### config.mk
export PLATFORM = ihp-sg13g2
export DESIGN_NAME = bep_uart_dump
export DESIGN_NICKNAME = d
export VERILOG_FILES = /design/src/rtl/bep_pkg.sv /design/src/rtl/bep_uart_dump_uart_tx_byte.sv /design/src/rtl/bep_uart_dump.sv
export SDC_FILE = /design/constraint.sdc
export NUM_CORES = 1
export LEC_CHECK = 0
export BUFFER_PORTS_ARGS = -buffer_cell sg13g2_buf_2
export CAP_MARGIN = 25
export CORE_ASPECT_RATIO = 1.25
export CORE_MARGIN = 20
export CORE_UTILIZATION = 55
export CTS_BUF_LIST = sg13g2_buf_8 sg13g2_buf_16
export DETAILED_ROUTE_END_ITERATION = 8
export PLACE_DENSITY = 0.74
export SLEW_MARGIN = 5
export SYNTH_ARGS = -nofsm -noshare
export SYNTH_HDL_FRONTEND = slang
export SYNTH_SLANG_ARGS = --single-unit
### constraint.sdc
create_clock -name clock -period 1.3 [get_ports clock]
set_clock_uncertainty 0.1 [all_clocks]
set_input_delay 0.13 -clock clock [delete_from_list [all_inputs] [get_ports clock]]
set_output_delay 0.13 -clock clock [all_outputs]
set_load 0.03 [all_outputs]
### src/rtl/bep_pkg.sv
// Shared definitions for the thermostat packet UART dumper: FSM encoding,
// frame geometry and the multiplexer address walk used during capture.
package bep_pkg;

  typedef enum logic [1:0] {
    StIdle,
    StCapture,
    StSend
  } state_e;

  localparam int unsigned PAYLOAD_BYTES = 13;
  localparam int unsigned FRAME_BYTES   = 15;

  // Bytes 12..14 of the multiplexer are unused; the last meaningful one sits at 15.
  localparam logic [3:0] CAPTURE_ADDR [PAYLOAD_BYTES] = '{
    4'd0, 4'd1, 4'd2, 4'd3, 4'd4, 4'd5, 4'd6, 4'd7, 4'd8, 4'd9, 4'd10, 4'd11, 4'd15
  };

endpackage

### src/rtl/bep_uart_dump_uart_tx_byte.sv
// 8N1 serializer. done pulses in the last cycle of the stop bit so the parent
// can issue the next start in that same cycle for gapless back-to-back bytes.
module uart_tx_byte #(
  parameter int unsigned CLKS_PER_BIT = 104
) (
  input  logic       clock,
  input  logic       reset,
  input  logic [7:0] data_byte,
  input  logic       start,
  output logic       tx,
  output logic       done
);

  localparam int unsigned CntW = $clog2(CLKS_PER_BIT);

  logic [CntW-1:0] clk_cnt_q, clk_cnt_d;
  logic [3:0]      bit_cnt_q, bit_cnt_d;
  logic [8:0]      shift_q, shift_d;
  logic            active_q, active_d;
  logic            tx_q, tx_d;
  logic            bit_end;

  assign bit_end = active_q && (clk_cnt_q == CntW'(CLKS_PER_BIT - 1));
  assign done    = bit_end && (bit_cnt_q == 4'd9);
  assign tx      = tx_q;

  always_comb begin
    clk_cnt_d = clk_cnt_q;
    bit_cnt_d = bit_cnt_q;
    shift_d   = shift_q;
    active_d  = active_q;
    tx_d      = tx_q;
    if (active_q) begin
      clk_cnt_d = clk_cnt_q + CntW'(1);
      if (bit_end) begin
        clk_cnt_d = '0;
        if (bit_cnt_q == 4'd9) begin
          active_d = 1'b0;
          tx_d     = 1'b1;
        end else begin
          // Shifting in ones leaves the stop bit in place after the last data bit.
          tx_d      = shift_q[0];
          shift_d   = {1'b1, shift_q[8:1]};
          bit_cnt_d = bit_cnt_q + 4'd1;
        end
      end
    end
    if (start && (!active_q || done)) begin
      active_d  = 1'b1;
      tx_d      = 1'b0;
      shift_d   = {1'b1, data_byte};
      bit_cnt_d = '0;
      clk_cnt_d = '0;
    end
  end

  always_ff @(posedge clock) begin
    if (reset) begin
      clk_cnt_q <= '0;
      bit_cnt_q <= '0;
      shift_q   <= '1;
      active_q  <= 1'b0;
      tx_q      <= 1'b1;
    end else begin
      clk_cnt_q <= clk_cnt_d;
      bit_cnt_q <= bit_cnt_d;
      shift_q   <= shift_d;
      active_q  <= active_d;
      tx_q      <= tx_d;
    end
  end

endmodule

### src/rtl/bep_uart_dump.sv
// Snapshots the 13 payload bytes of each new multiplexer packet, then streams
// SYNC, payload and XOR checksum as an 8N1 UART frame from the local copy.
module bep_uart_dump
  import bep_pkg::*;
#(
  parameter int unsigned CLKS_PER_BIT = 104,
  parameter logic [7:0]  SYNC_BYTE    = 8'hA5
) (
  input  logic       clock,
  input  logic       reset,
  input  logic       full,
  input  logic [7:0] data_in,
  output logic [3:0] address,
  output logic       uart_tx,
  output logic       busy,
  output logic       dropped
);

  state_e     state_q, state_d;
  logic [3:0] idx_q, idx_d;
  logic [3:0] bcnt_q, bcnt_d;
  logic [7:0] chk_q, chk_d;
  logic [7:0] pay_q [PAYLOAD_BYTES];
  logic [7:0] pay_d [PAYLOAD_BYTES];
  logic       full_q;
  logic       dropped_q, dropped_d;
  logic       rise;
  logic       tx_start, tx_done;
  logic [7:0] tx_byte, send_byte;
  logic [3:0] bcnt_nxt;

  assign rise     = full & ~full_q;
  assign bcnt_nxt = bcnt_q + 4'd1;

  // Only frame positions 1..14 are reached from SEND; position 0 is launched from CAPTURE.
  always_comb begin
    send_byte = SYNC_BYTE;
    if (bcnt_nxt == 4'(FRAME_BYTES - 1)) begin
      send_byte = chk_q;
    end else if (bcnt_nxt != 4'd0) begin
      send_byte = pay_q[bcnt_nxt - 4'd1];
    end
  end

  always_comb begin
    state_d   = state_q;
    idx_d     = idx_q;
    bcnt_d    = bcnt_q;
    chk_d     = chk_q;
    pay_d     = pay_q;
    tx_start  = 1'b0;
    tx_byte   = SYNC_BYTE;
    dropped_d = rise && (state_q != StIdle);
    unique case (state_q)
      StIdle: begin
        if (rise) begin
          state_d = StCapture;
          idx_d   = '0;
          chk_d   = '0;
        end
      end
      StCapture: begin
        pay_d[idx_q] = data_in;
        chk_d        = chk_q ^ data_in;
        idx_d        = idx_q + 4'd1;
        if (idx_q == 4'(PAYLOAD_BYTES - 1)) begin
          state_d  = StSend;
          bcnt_d   = '0;
          tx_start = 1'b1;
        end
      end
      StSend: begin
        if (tx_done) begin
          if (bcnt_q == 4'(FRAME_BYTES - 1)) begin
            state_d = StIdle;
          end else begin
            bcnt_d   = bcnt_nxt;
            tx_start = 1'b1;
            tx_byte  = send_byte;
          end
        end
      end
      default: state_d = StIdle;
    endcase
  end

  always_ff @(posedge clock) begin
    if (reset) begin
      state_q   <= StIdle;
      idx_q     <= '0;
      bcnt_q    <= '0;
      chk_q     <= '0;
      pay_q     <= '{default: '0};
      full_q    <= 1'b1;
      dropped_q <= 1'b0;
    end else begin
      state_q   <= state_d;
      idx_q     <= idx_d;
      bcnt_q    <= bcnt_d;
      chk_q     <= chk_d;
      pay_q     <= pay_d;
      full_q    <= full;
      dropped_q <= dropped_d;
    end
  end

  assign address = (state_q == StCapture) ? CAPTURE_ADDR[idx_q] : 4'd0;
  assign busy    = (state_q != StIdle);
  assign dropped = dropped_q;

  uart_tx_byte #(
    .CLKS_PER_BIT(CLKS_PER_BIT)
  ) u_tx (
    .clock    (clock),
    .reset    (reset),
    .data_byte(tx_byte),
    .start    (tx_start),
    .tx       (uart_tx),
    .done     (tx_done)
  );

endmodule

== Yosys cells after proc, flatten, opt, wreduce, memory -nomap -nowiden ==
Memory sizes are Yosys's and may differ from the RTL's.
Index checks and enable logic that the tools add are counted.
Word-level totals
  flip-flop bits (word level): 145
  latch bits: 0
  RAM bits: 0
  ROM bits: 64
  input bits: 11
  output and inout bits: 7
  word-level logic and storage cells: 117
  memories: 1
Operators by class
  add/sub/neg operators: 5
  multipliers: 0
  div/mod/pow operators: 0
  magnitude comparators: 3
  equality and inequality tests: 13
  shift-type cells: 0
  multiplexer cells: 44
  bitwise logic cells: 6
  reduce and logical (&&, ||, !) cells: 21
Memories
  (no name shown): words 16, width 4, rd ports 1, clocked after Yosys merged registers in 0, wr ports 0, line bep_uart_dump.sv:107  | assign address = (state_q == StCapture) ? CAPTURE_ADDR[idx_q] : 4'd0;
Operator list (count)
  bitwise mux 104 bit: 1
  2-to-1 mux 8 bit: 13
  binary-select mux 8 bit (select 4 bit): 1
  demux 8 bit (select 4 bit): 1
  2-to-1 mux 4 bit: 7
  equality test 4 bit (second input constant): 4
  case mux 4 bit (2 select lines): 2
  case mux 8 bit (2 select lines): 1
  adder 4 x 1 -> 4 bit (second input constant): 3
  2-to-1 mux 1 bit: 11
  greater-or-equal comparator 5 bit (second input constant): 2
  != test 2 bit (second input constant): 5
  NOT 4 -> 5 bit: 2
  nonzero test 2 bit: 5
  2-to-1 mux 2 bit: 4
  AND reduction 4 bit: 2
  bitwise XOR 8 bit: 1
  adder 7 x 1 -> 7 bit (second input constant): 1
  equality test 7 bit (second input constant): 1
  2-to-1 mux 7 bit: 1
  case mux 2 bit (3 select lines): 1
  AND reduction 3 bit: 2
  logical AND 1 bit: 5
  < comparator 5 x 1 -> 1 bit (second input constant): 1
  13 further kinds: 15

== Longest topological paths before layout ==
Gate-level depths: netlist (run 1).
  word-level depth: 12
  depth in mapped cells: 10
  depth with buffers taken out: 6

== Cells and area by module ==
A second synthesis (run 1) with hierarchy kept.
Second synthesis, totals
  cell total of the unflattened synthesis: 787
  area, all modules: 14536.5 um^2
By module, submodules not included
  bep_uart_dump: instances 1, cells each 676, area an instance 12591.7 um^2
  uart_tx_byte: instances 1, cells each 111, area an instance 1944.8 um^2

== Worst setup path after synthesis (run 1) ==
Ideal clock, no wire load.
  path type: flip-flop to flip-flop
  start: register u_tx.clk_cnt_q[4]
  end: register u_tx.bit_cnt_q[0]
  setup time: 0.119 ns
  arrival time: 1.188 ns
  data required time: 1.081 ns
  path slack: -0.107 ns
  cell stages (with the launch flop): 11
  period minus slack after synthesis: 1.407 ns
  path through: dfrbpq_1 nand2b_2 nor4_2 buf_8 nand4_1 buf_4 a21o_1 buf_4 nand2_2 buf_8 nor2_2
On the way
  cells in the longest elaborated chain, start to end: 7
  elaborated cells on any way between the ends: 9
Ends and longest elaborated chain
  start: declaration: line bep_uart_dump_uart_tx_byte.sv:16  | logic [CntW-1:0] clk_cnt_q, clk_cnt_d;
  start signal: assignment: line bep_uart_dump_uart_tx_byte.sv:65  | clk_cnt_q <= clk_cnt_d;
  equality test 7 bit (*): line bep_uart_dump_uart_tx_byte.sv:23  | assign bit_end = active_q && (clk_cnt_q == CntW'(CLKS_PER_BIT - 1));
  logical AND 1 bit (*): line bep_uart_dump_uart_tx_byte.sv:23
  logical AND 1 bit: line bep_uart_dump_uart_tx_byte.sv:24  | assign done = bit_end && (bit_cnt_q == 4'd9);
  2-to-1 mux 1 bit: line bep_uart_dump.sv:73  | if (tx_done) begin
  case mux 1 bit (2 select lines): line bep_uart_dump.sv:54  | unique case (state_q)
  logical AND 1 bit: line bep_uart_dump_uart_tx_byte.sv:48  | if (start && (!active_q || done)) begin
  OR reduction 2 bit (no line)
  end signal: assignment: line bep_uart_dump_uart_tx_byte.sv:66  | bit_cnt_q <= bit_cnt_d;
  end: declaration: line bep_uart_dump_uart_tx_byte.sv:17  | logic [3:0] bit_cnt_q, bit_cnt_d;
Every way passes the cells marked *; elsewhere a longest branch is shown, timed or not.
A chain may end at the register's enable or synchronous reset.

== Worst setup path in the final report (run 1) ==
  start: register state_q[0]
  end: register pay_q[65] in the netlist's numbering
On the way
  cells in the longest elaborated chain, start to end: 1
Ends and longest elaborated chain
  start: declaration: line bep_uart_dump.sv:19  | state_e state_q, state_d;
  start signal: assignment: line bep_uart_dump.sv:89  | state_q <= StIdle;
  start signal: assignment: line bep_uart_dump.sv:97  | state_q <= state_d;
  equality test 2 x 1 -> 1 bit: line bep_uart_dump.sv:54
  end signal: assignment: line bep_uart_dump.sv:101  | pay_q <= pay_d;
  end: declaration: line bep_uart_dump.sv:23  | logic [7:0] pay_q [PAYLOAD_BYTES];
No other way between the ends.

==> results by group, run 1 <==
STA
  • Period utilization: 1.085
  • Sum Neg Setup Slack: -5.341 ns
  • Actual slew at the worst max-slew pin: 0.2815 ns
  • Max Slew Vio Count: 0
  • Max_slew headroom: 0.8877
  • Min cycle time layout: 1.410 ns
  • RSZ-0062 raised after global routing: yes
  • Setup ws final: -0.1103 ns
  • Hold Vio Cnt, Final: 0
  • Final setup viols: 101
  • Max-fanout violation count: 1
  • F_max: 0.7091 GHz

Min path
  • Worst hold stages: 3
  • Hold_sp: reset
  • Hold Path Class: in2reg
  • Hold endpoint: pay_q[2]$_SDFFE_PP0P_

Route
  • Initial drt markers: approximately 480
  • Vias per cell: 6.169
  • Pre-antenna DRT Iters: 5
  • Antenna Nets Post-Route: 0
  • Remaining DRCs: 0
  • Wirelength, routed: between 30 and 40 mm
  • Vias: 7119
  • WL/cell: 27.94 µm

Global routing
  • Number of global-route vias before repair: roughly 6700
  • First-pass GRT wire length: 46.26 mm
  • Initial antenna violation count: 0
  • Gr usage total: 0.1013
  • Gr ovfl total: 0
  • Pin count of the biggest net entering global routing: 17

Setup path
  • Worst reg2reg path depth: 10
  • Reg2reg setup slack: -0.11 ns
  • Critical R2R Capture: pay_q[65]$_SDFFE_PP0P_
  • Worst Path Required: 1.44 ns
  • Critical Path AT: between 1.5 and 2 ns
  • Setup crit end kind: register
  • WS Path Type: reg2reg
  • Max Fanout on Critical Path: 7
  • Crit start category: register
  • Reg2Reg Launch Point: state_q[0]$_SDFFE_PP0P_

Floorplan
  • Core Area: 24870 µm²
  • TAP cells: 0
  • Cell row count: 46
  • Chip height: 219.3 µm
  • Initial Util: 0.5686
  • Die width: 183.4 µm
  • Die area: between 40000 and 50000 µm²
  • I/O pins: 18

Logic synthesis
  • Mapped Cells: 824
  • Fraction of synthesized cell area in xor and xnor cells: 0.007184
  • Compound-Gate Fraction of Synth Area: 0.1265
  • Mux share of post-synthesis cell area: 0.07877
  • Synth warnings: 1
  • Primary FF master, synth: dfrbpq_1
  • Sequential area share after synthesis: 0.5023
  • Largest family of logic cells by synthesized area: simple AND/OR/NAND/NOR gates
  • Seq cells post-synth: roughly 150
  • Avg Cell Area, Syn: approximately 17 µm²
  • Yosys cell types: 35
  • Post-synthesis simple-gate area fraction: 0.2144
  • Mapped Area: between 10000 and 15000 µm²

Cells and area
  • Area grow syn2layout: 34.51%
  • Layout Nets: 1152
  • Share of cells above drive strength 1: 0.3362
  • Post-layout util: 0.7649
  • Most frequent cells in the layout: tiehi, dfrbpq_1, nand2_1, nand2_2, buf_1
  • Leading cell type in the layout, fill and taps excluded: tiehi
  • Fill cells: 952
  • Antenna Cells: 0

Clock tree
  • Num Clock Sinks: approximately 150
  • TritonCTS buffer count: 49
  • Clock-pin transition on the worst setup and hold timing paths: 0.03 ns
  • Skew-Pair Late Insertion Delay: 0.37 ns
  • Max clock buf depth: 3
  • Root buffer cell: buf_8
  • H-tree Lvls: 5
  • CTS tree: built

Pwr
  • Leakage power: 523.6 nW
  • Power, Total: around 0.012 W
  • Peak supply drop: 9.212 mV
  • PwrDens: roughly 620 nW/µm²

Placement
  • Gpl congestion: 0.4833
  • Detailed Place HPWL: between 20 and 25 mm
  • Port bufs: 17

Run status
  • Outcome: complete, but fails checks
  • Failing checks: fanout limit, setup timing

Run
  • Maxcap violations: 0
-- layer usage --
layer   vias to the layer above  wire length [µm]  GRT usage
Metal2                     3351             17280     0.2717
Metal4                        6              2329   0.006030
Metal3                      322             12560     0.1430
Metal5                        -                67          0
Metal1                     3440                 -          -
-- stage by stage --
step                      cell area (µm²)  instances  setup WS [ns]  hold slack [ns]
after CTS                           17780       1132       -0.04821          0.02368
after detailed placement            15670       1043        -0.1308           0.1895
after global placement              15670       1043        -0.1139           0.1834
after floorplan                     15200        968       -0.01895           0.1388
final                               19020       1154        -0.1103          0.05369
after global routing                19020       1154        -0.1749          0.05908
-- how the worst max path moves through the flow --
stage,from,to,slack (ns),depth (start not counted)
after floorplan,u_tx.clk_cnt_q[4]$_SDFFE_PP0P_,u_tx.bit_cnt_q[0]$_SDFFE_PP0P_,-0.02,10
after global placement,state_q[0]$_SDFFE_PP0P_,u_tx.shift_q[5]$_SDFFE_PP1P_,-0.11,7
after global routing,state_q[0]$_SDFFE_PP0P_,pay_q[66]$_SDFFE_PP0P_,-0.17,10
after detailed placement,state_q[0]$_SDFFE_PP0P_,u_tx.shift_q[5]$_SDFFE_PP1P_,-0.13,7
final,state_q[0]$_SDFFE_PP0P_,pay_q[65]$_SDFFE_PP0P_,-0.11,10
after CTS,u_tx.clk_cnt_q[3]$_SDFFE_PP0P_,u_tx.shift_q[6]$_SDFFE_PP1P_,-0.05,7
-- cell usage after synthesis (11+ instances only) --
| cell type | n | area (µm²) |
|---|---|---|
| nor2_1 | 25 | 181.4 |
| and2_1 | 14 | 127.0 |
| nand2_1 | 225 | 1633 |
| mux4_1 | 24 | 914.5 |
| nor2b_1 | 14 | 127.0 |
| dfrbpq_1 | 145 | 7103 |
| nor2_2 | 14 | 152.4 |
| o21ai_1 | 31 | 281.2 |
| a21oi_1 | 140 | 1270 |
| buf_4 | 15 | 217.7 |
| nand2b_1 | 17 | 154.2 |
| buf_1 | 32 | 232.2 |
| buf_8 | 18 | 424.6 |
| nand3b_1 | 11 | 139.7 |
| mux2_1 | 11 | 199.6 |
-- area by class of cell --
type                    instances  area, µm²  area share
tie cells                     145       1052     0.05532
inverters                       9      61.69    0.003243
multi-input cells             596       6967      0.3662
repair buffers                195       2235      0.1175
flip-flops and latches        145       7122      0.3743
clock inverters                15      81.65    0.004292
clock buffers                  49       1504     0.07907
-- power breakdown --
group | total, W | internal (W) | switching, W
logic | 0.000384 | 0.000126 | 0.000258
registers | 0.00605 | 0.00603 | 0.0000128
clock network | 0.00534 | 0.00368 | 0.00166
total | 0.0118 | 0.00984 | 0.00193
-- what timing repair did --
item | 4_1_cts | 5_1_grt
setup buffers | 12 | 24
hold buffers | 13 | 0
gates resized for setup | 49 | 216
cloned | 0 | 0
pin swaps | 21 | 114
endpoints found under the hold margin | 54 | 0
endpoints found under the setup margin | 89 | 133
-- cells by family (layout without fill, tap and decap cells) --
family          count (synthesis)  count (layout)
flops                         145             145
xor+xnor                        7               7
compound gates                190             190
simple gates                  364             364
buf+inv                        82             268
other cells                     1             145
mux                            35              35
-- flip-flops by register name, indices dropped and copies added, names as in the netlist, 2 cells and up --
name	cells
bcnt_q	4
chk_q	8
idx_q	4
pay_q	104
state_q	2
u_tx.bit_cnt_q	4
u_tx.clk_cnt_q	7
u_tx.shift_q	8
-- critical path, cell delays in order, from the launching register on --
cell,delay [ns]
dfrbpq_2,0.19
nor2b_2,0.14
buf_8,0.10
buf_1,0.09
nand2_2,0.09
nor2_2,0.16
buf_2,0.14
nand2_2,0.08
buf_8,0.12
nand2_2,0.04
a21oi_2,0.05
No activity file was read; power rests on OpenSTA's default activity.
==> run 2, diff against run 1 <==
Settings changed: CORE_ASPECT_RATIO 1.25 to not set, RECOVER_POWER set to 100.
==> run 2 against run 1 <==
  * The run still ends with fanout limit, setup timing unresolved
  * Via count down 4.4%
  * Register-to-register slack improved by 0.06 ns
  * Cell count unchanged
  * Sequential power hardly changed
  * Non-clock buffer count did not move
  * Count of clock-buffer cells in the layout is the same
  * First-iteration DRC count shrank 4.0%
  * Setup slack improved by 0.065 ns
  * Power down 0.52%
  * Combinational power shrank 9.1%
  * Die area down 0.20%
  * Global-route usage hardly changed
  * Critical endpoint is now pay_q[57]$_SDFFE_PP0P_
  * Largest cell class unchanged
  * Highest routed layer is now Metal4
==> results by group, run 2 (synthesized netlist as in run 1, its figures left out) <==
Route
  • Initial drt markers: 459 (was 478)
  • Wirelength, routed: 31.03 mm (was 32.24 mm)
  • Vias per cell: 5.899 (was 6.169)
  • Remaining DRCs: 0 (unchanged)
  • Vias: 6808 (was 7119)
  • Metal2 wire length: 16.46 mm (was 17.28 mm)
  • Metal4 wire length: 1.510 mm (was 2.329 mm)
  • WL/cell: 26.89 µm (was 27.94 µm)
  • Antenna Nets Post-Route: 0 (unchanged)
  • Pre-antenna DRT Iters: 4 (was 5)
  • Routed Metal3 length: 13.06 mm (was 12.56 mm)

Floorplan
  • I/O pins: 18 (unchanged)
  • TAP cells: 0 (unchanged)
  • Core Area: 24770 µm² (was 24870 µm²)
  • Die width: 200.4 µm (was 183.4 µm)
  • Chip height: 200.4 µm (was 219.3 µm)
  • Initial Util: 0.5709 (was 0.5686)
  • Cell row count: 41 (was 46)
  • Die area: 40140 µm² (was 40220 µm²)

Clock tree
  • TritonCTS buffer count: 49 (unchanged)
  • CTS tree: built (unchanged)
  • Num Clock Sinks: 145 (unchanged)
  • Clock-pin transition on the worst setup and hold timing paths: 0.03 ns (about the same)
  • H-tree Lvls: 5 (unchanged)
  • Skew-Pair Late Insertion Delay: 0.37 ns (about the same)
  • Root buffer cell: buf_8 (unchanged)
  • Max clock buf depth: 3 (unchanged)

Cells and area
  • Layout Nets: 1152 (unchanged)
  • Max FFs per register: 104 (unchanged)
  • Area of the multi-input gates: 6523 µm² (was 6967 µm²)
  • Post-layout util: 0.7541 (was 0.7649)
  • Antenna Cells: 0 (unchanged)
  • Top reg by flops: pay_q (unchanged)
  • Register area: 7120 µm² (was 7122 µm²)
  • Most frequent cells in the layout: nand2_1, tiehi, dfrbpq_1, a21oi_1, buf_1 (was tiehi, dfrbpq_1, nand2_1, nand2_2, buf_1)
  • Fill cells: 1016 (was 952)
  • Share of cells above drive strength 1: 0.2556 (was 0.3362)
  • Design area: 18680 µm² (was 19020 µm²)
  • Area grow syn2layout: 32.08% (was 34.51%)
  • Top Registers: pay_q (104), chk_q (8), u_tx.shift_q (8) (unchanged)
  • Leading cell type in the layout, fill and taps excluded: nand2_1 (was tiehi)

Setup path
  • Worst reg2reg path depth: 10 (unchanged)
  • Crit start category: register (unchanged)
  • Max Fanout on Critical Path: 5 (was 7)
  • Kind of cell adding the most delay to the critical path: simple AND/OR/NAND/NOR gates (unchanged)
  • Critical Path AT: 1.49 ns (was 1.55 ns)
  • Critical R2R Capture: pay_q[57]$_SDFFE_PP0P_ (was pay_q[65]$_SDFFE_PP0P_)
  • Max stage delay on crit path: 0.19 ns (about the same)
  • Setup crit end kind: register (unchanged)
  • Reg2reg setup slack: -0.05 ns (was -0.11 ns)
  • WS Path Type: reg2reg (unchanged)
  • Reg2Reg Launch Point: state_q[0]$_SDFFE_PP0P_ (unchanged)
  • Worst Path Required: 1.45 ns (was 1.44 ns)
  • Crit-path slowest cell: dfrbpq_2 (unchanged)
  • Cell Chain, Critical Path: nor2b_2 -> buf_8 -> nand2_2 -> buf_1 -> nor2_2 -> buf_8 -> nand2_2 -> buf_8 -> nand2_2 -> a21oi_2 (was nor2b_2 -> buf_8 -> buf_1 -> nand2_2 -> nor2_2 -> buf_2 -> nand2_2 -> buf_8 -> nand2_2 -> a21oi_2)
  • Buf+Inv Stages, Crit Path: 4 (unchanged)

Min path
  • Worst hold stages: 2 (was 3)
  • Hold_sp: pay_q[79]$_SDFFE_PP0P_ (was reset)
  • Hold endpoint: pay_q[79]$_SDFFE_PP0P_ (was pay_q[2]$_SDFFE_PP0P_)
  • Hold Path Class: reg2reg (was in2reg)

Pwr
  • Leakage power: 524.6 nW (was 523.6 nW)
  • Peak supply drop: 19.97 mV (was 9.212 mV)
  • PwrDens: 626.9 nW/µm² (was 618.8 nW/µm²)

Global routing
  • Pin count of the biggest net entering global routing: 17 (unchanged)
  • Initial antenna violation count: 0 (unchanged)
  • Number of global-route vias before repair: 6874 (was 6668)
  • First-pass GRT wire length: 46.38 mm (was 46.26 mm)
  • Gr ovfl total: 0 (unchanged)
  • Gr usage total: 0.1011 (was 0.1013)

STA
  • RSZ-0062 raised after global routing: yes (unchanged)
  • Actual slew at the worst max-slew pin: 0.2135 ns (was 0.2815 ns)
  • F_max: 0.7432 GHz (was 0.7091 GHz)
  • Setup ws final: -0.04557 ns (was -0.1103 ns)
  • Final setup viols: 30 (was 101)
  • Min cycle time layout: 1.346 ns (was 1.410 ns)
  • Max_slew headroom: 0.9148 (was 0.8877)
  • Period utilization: 1.035 (was 1.085)
  • Sum Neg Setup Slack: -0.6199 ns (was -5.341 ns)
  • Max-fanout violation count: 1 (unchanged)
  • Max Slew Vio Count: 0 (unchanged)
  • Hold Vio Cnt, Final: 0 (unchanged)

Placement
  • Gpl congestion: 0.4704 (was 0.4833)
  • Detailed Place HPWL: 21.10 mm (was 21.39 mm)
  • Port bufs: 17 (unchanged)
  • Post-Place Setup Slack: -0.08153 ns (was -0.1308 ns)
  • Placed Area: 15770 µm² (was 15670 µm²)

Run status
  • Outcome: complete, but fails checks (unchanged)
  • Failing checks: fanout limit, setup timing (unchanged)

Run
  • Maxcap violations: 0 (unchanged)
[run 2: cell types whose count changed in the layout (fill, tap and decap cells not counted), moves of 4 or more]
cell,change
nand2_1,+42
a21oi_2,-50
a21oi_1,+50
buf_8,+4
nand2_2,-42
[run 2: routing by layer]
| layer | track usage | up-vias | share of wire |
|---|---|---|---|
| Metal4 | 0.002005 | 0 | 0.049 |
| Metal3 | 0.1605 | 201 | 0.42 |
| Metal2 | 0.2519 | 3168 | 0.53 |
| Metal1 | - | 3439 | - |
| Metal5 | 0 | - | 0 |
[run 2: stage by stage]
stage,hold slack [ns],power (W),instances
floorplan,0.1388,0.006302,968
global placement,0.1832,0.006374,1044
detailed placement,0.1878,0.006376,1044
CTS,0.1834,0.01168,1133
global route,0.1820,0.01199,1154
finish,0.1963,0.01171,1154
[run 2: timing repair]
item / 4_1_cts / 5_1_grt
hold buffers: 10 / 0
pin swaps: 11 / 69
endpoints found under the setup margin: 33 / 112
gates resized for setup: 39 / 131
hold endpoints to repair: 54 / 0
setup buffers: 15 / 21
[run 2: where the power goes]
part	switching (W)	total, W	internal [W]
combinational	0.000231	0.000349	0.000118
clock	0.00164	0.00532	0.00368
sequential	0.0000109	0.00604	0.00603
[run 2: area by class of cell]
class	instances	area share
clock buffer	49	0.08052
clock inverter	15	0.004371
inverter	9	0.003885
multi-input combinational	596	0.3492
sequential	145	0.3811
tie	145	0.05633
timing repair buffer	195	0.1246
[run 2: worst max path at each step]
stage	cells after the start	slack, ns	endpoint	start
after global placement	7	-0.05	u_tx.shift_q[4]$_SDFFE_PP1P_	bcnt_q[2]$_SDFFE_PP0P_
final	10	-0.05	pay_q[57]$_SDFFE_PP0P_	state_q[0]$_SDFFE_PP0P_
after floorplan	10	-0.02	u_tx.bit_cnt_q[0]$_SDFFE_PP0P_	u_tx.clk_cnt_q[4]$_SDFFE_PP0P_
after CTS	8	-0.04	u_tx.shift_q[4]$_SDFFE_PP1P_	state_q[0]$_SDFFE_PP0P_
after detailed placement	7	-0.08	bcnt_q[1]$_SDFFE_PP0P_	u_tx.clk_cnt_q[3]$_SDFFE_PP0P_
after global routing	8	-0.14	u_tx.shift_q[4]$_SDFFE_PP1P_	u_tx.clk_cnt_q[4]$_SDFFE_PP0P_
[run 2: worst reg2reg max path: cells and delay by family (launching register included)]
kind,cells,stage delay (ns)
AND/OR/NAND/NOR,5,0.46
AO/OA/AOI/OAI,1,0.06
flip-flops,1,0.19
buffers and inverters,4,0.42
==> run 3, diff against run 2 <==
Settings changed: PLACE_DENSITY 0.74 to 0.87.
==> run 3 against run 2 <==
  * The run still ends with fanout limit, setup timing unresolved
  * Clock power grew 3%
  * Critical path depth shrank 1
  * Sequential share of layout area is essentially flat
==> results by group, run 3 (synthesized netlist as in run 1, its figures left out) <==
Run status
  • Outcome: complete, but fails checks (unchanged)
  • Failing checks: fanout limit, setup timing (unchanged)

Route
  • Vias per cell: 6.808 (was 5.899)
  • Vias: 7959 (was 6808)
  • Max layer used: Metal5 (was Metal4)
  • Remaining DRCs: 0 (unchanged)
  • Initial drt markers: 834 (was 459)
  • Pre-antenna DRT Iters: 6 (was 4)
  • Metal2 wire length: 19.87 mm (was 16.46 mm)
  • Metal4 wire length: 5.896 mm (was 1.510 mm)
  • WL/cell: 34.24 µm (was 26.89 µm)
  • Antenna Nets Post-Route: 0 (unchanged)
  • Wirelength, routed: 40.03 mm (was 31.03 mm)
  • Routed Metal3 length: 14.12 mm (was 13.06 mm)

STA
  • Hold WS: 0.1972 ns (was 0.1963 ns)
  • Max-fanout violation count: 1 (unchanged)
  • RSZ-0062 raised after global routing: yes (unchanged)
  • F_max: 0.6528 GHz (was 0.7432 GHz)
  • Min cycle time layout: 1.532 ns (was 1.346 ns)
  • Max_slew headroom: 0.8870 (was 0.9148)
  • Actual slew at the worst max-slew pin: 0.2833 ns (was 0.2135 ns)
  • Period utilization: 1.178 (was 1.035)
  • Hold Vio Cnt, Final: 0 (unchanged)
  • Max Slew Vio Count: 0 (unchanged)
  • Final setup viols: 71 (was 30)
  • Setup ws final: -0.2319 ns (was -0.04557 ns)

Setup path
  • Setup crit end kind: register (unchanged)
  • WS Path Type: reg2reg (unchanged)
  • Max stage delay on crit path: 0.18 ns (was 0.19 ns)
  • Critical Path AT: 1.68 ns (was 1.49 ns)
  • Worst Path Required: 1.45 ns (about the same)
  • Cell Chain, Critical Path: nand2b_2 -> nor4_2 -> nand4_1 -> buf_2 -> buf_2 -> a21o_1 -> buf_8 -> a22oi_1 -> o21ai_1 (was nor2b_2 -> buf_8 -> nand2_2 -> buf_1 -> nor2_2 -> buf_8 -> nand2_2 -> buf_8 -> nand2_2 -> a21oi_2)
  • Crit-path slowest cell: dfrbpq_2 (unchanged)
  • Max Fanout on Critical Path: 4 (was 5)
  • Crit start category: register (unchanged)
  • Most frequent cell on the critical path: buf_2

Clock tree
  • Skew-Pair Late Insertion Delay: 0.38 ns (was 0.37 ns)
  • TritonCTS buffer count: 49 (unchanged)
  • Num Clock Sinks: 145 (unchanged)
  • Max clock buf depth: 3 (unchanged)
  • Clock-pin transition on the worst setup and hold timing paths: 0.02 ns (was 0.03 ns)
  • H-tree Lvls: 5 (unchanged)
  • Root buffer cell: buf_8 (unchanged)
  • CTS tree: built (unchanged)

Floorplan
  • TAP cells: 0 (unchanged)
  • Cell row count: 41 (unchanged)
  • Die width: 200.4 µm (unchanged)
  • Die area: 40140 µm² (unchanged)
  • Core Area: 24770 µm² (unchanged)
  • Initial Util: 0.5709 (unchanged)
  • I/O pins: 18 (unchanged)
  • Chip height: 200.4 µm (unchanged)

Cells and area
  • Top reg by flops: pay_q (unchanged)
  • Post-layout util: 0.7543 (was 0.7541)
  • Leading cell type in the layout, fill and taps excluded: nand2_1 (unchanged)
  • Finished Layout Cells: 1169 (was 1154)
  • Share of cells above drive strength 1: 0.2387 (was 0.2556)
  • Area grow syn2layout: 32.12% (was 32.08%)
  • Most frequent cells in the layout: nand2_1, tiehi, dfrbpq_1, buf_1, a21oi_1 (was nand2_1, tiehi, dfrbpq_1, a21oi_1, buf_1)
  • Top Registers: pay_q (104), chk_q (8), u_tx.shift_q (8) (unchanged)
  • Layout Nets: 1167 (was 1152)
  • Design area: 18690 µm² (was 18680 µm²)
  • Max FFs per register: 104 (unchanged)
  • Antenna Cells: 0 (unchanged)

Global routing
  • Gr usage total: 0.1074 (was 0.1011)
  • Pin count of the biggest net entering global routing: 17 (unchanged)
  • First-pass GRT wire length: 48.78 mm (was 46.38 mm)
  • Number of global-route vias before repair: 6870 (was 6874)
  • Initial antenna violation count: 0 (unchanged)
  • Gr ovfl total: 0 (unchanged)

Min path
  • Hold Path Class: reg2reg (unchanged)

Placement
  • Gpl congestion: 0.4702 (was 0.4704)
  • Post-Place Setup Slack: -0.07782 ns (was -0.08153 ns)
  • Port bufs: 17 (unchanged)
  • Detailed Place HPWL: 21.05 mm (was 21.10 mm)
  • Placed Area: 15720 µm² (was 15770 µm²)
  • Cell count after placement: 1049 (was 1044)

Pwr
  • Peak supply drop: 14.17 mV (was 19.97 mV)
  • PwrDens: 637.2 nW/µm² (was 626.9 nW/µm²)
  • Leakage power: 542.4 nW (was 524.6 nW)

Run
  • Maxcap violations: 0 (unchanged)
## run 3: worst paths after layout
path,slack (ns),startpoint,to,depth (start not counted)
setup / recovery,-0.23,u_tx.clk_cnt_q[4]$_SDFFE_PP0P_,u_tx.shift_q[4]$_SDFFE_PP1P_,9
hold reg to reg,0.20,pay_q[11]$_SDFFE_PP0P_,pay_q[11]$_SDFFE_PP0P_,2
setup reg to reg,-0.23,u_tx.clk_cnt_q[4]$_SDFFE_PP0P_,u_tx.shift_q[4]$_SDFFE_PP1P_,9
hold / removal,0.20,pay_q[11]$_SDFFE_PP0P_,pay_q[11]$_SDFFE_PP0P_,2
## run 3: critical path, delay by kind of cell (launching register included)
family	cells	cell delay, ns
and+or+nand+nor	3	0.44
AOI/OAI and AO/OA	3	0.35
buffers and inverters	3	0.35
DFF	1	0.18
## run 3: layout make-up
| cell class | instances | area (µm²) |
|---|---|---|
| Multi-Input combinational cell | 596 | 6472 |
| Tie cell | 145 | 1052 |
| Sequential cell | 145 | 7122 |
| Fill cell | 919 | 6086 |
| Timing Repair Buffer | 210 | 2404 |
| Clock inverter | 15 | 81.65 |
| Inverter | 9 | 50.80 |
| Clock buffer | 49 | 1504 |
## run 3: stage by stage
step / TNS (ns) / power [W]
after CTS: -0.09230 / 0.01168
after floorplan: -0.1801 / 0.006302
after global routing: -10.68 / 0.01211
after detailed placement: -1.143 / 0.006364
final: -6.010 / 0.01191
after global placement: -0.1592 / 0.006358
## run 3: metal layers
layer,track usage,vias up
Metal3,0.1493,711
Metal5,0,-
Metal4,0.01147,19
Metal2,0.2854,3762
Metal1,-,3467
## run 3: power breakdown
part	switching, W	internal, W	total, W
combinational	0.000265	0.000117	0.000382
clock	0.00180	0.00368	0.00548
sequential	0.0000113	0.00603	0.00604
total	0.00207	0.00983	0.0119
## run 3: timing repair
item,CTS,global route
gates cloned,0,0
resized for setup,32,122
hold buffers,10,0
setup buffers,13,42
hold endpoints to repair,45,0
setup endpoints to repair,84,125
pin swaps,9,59
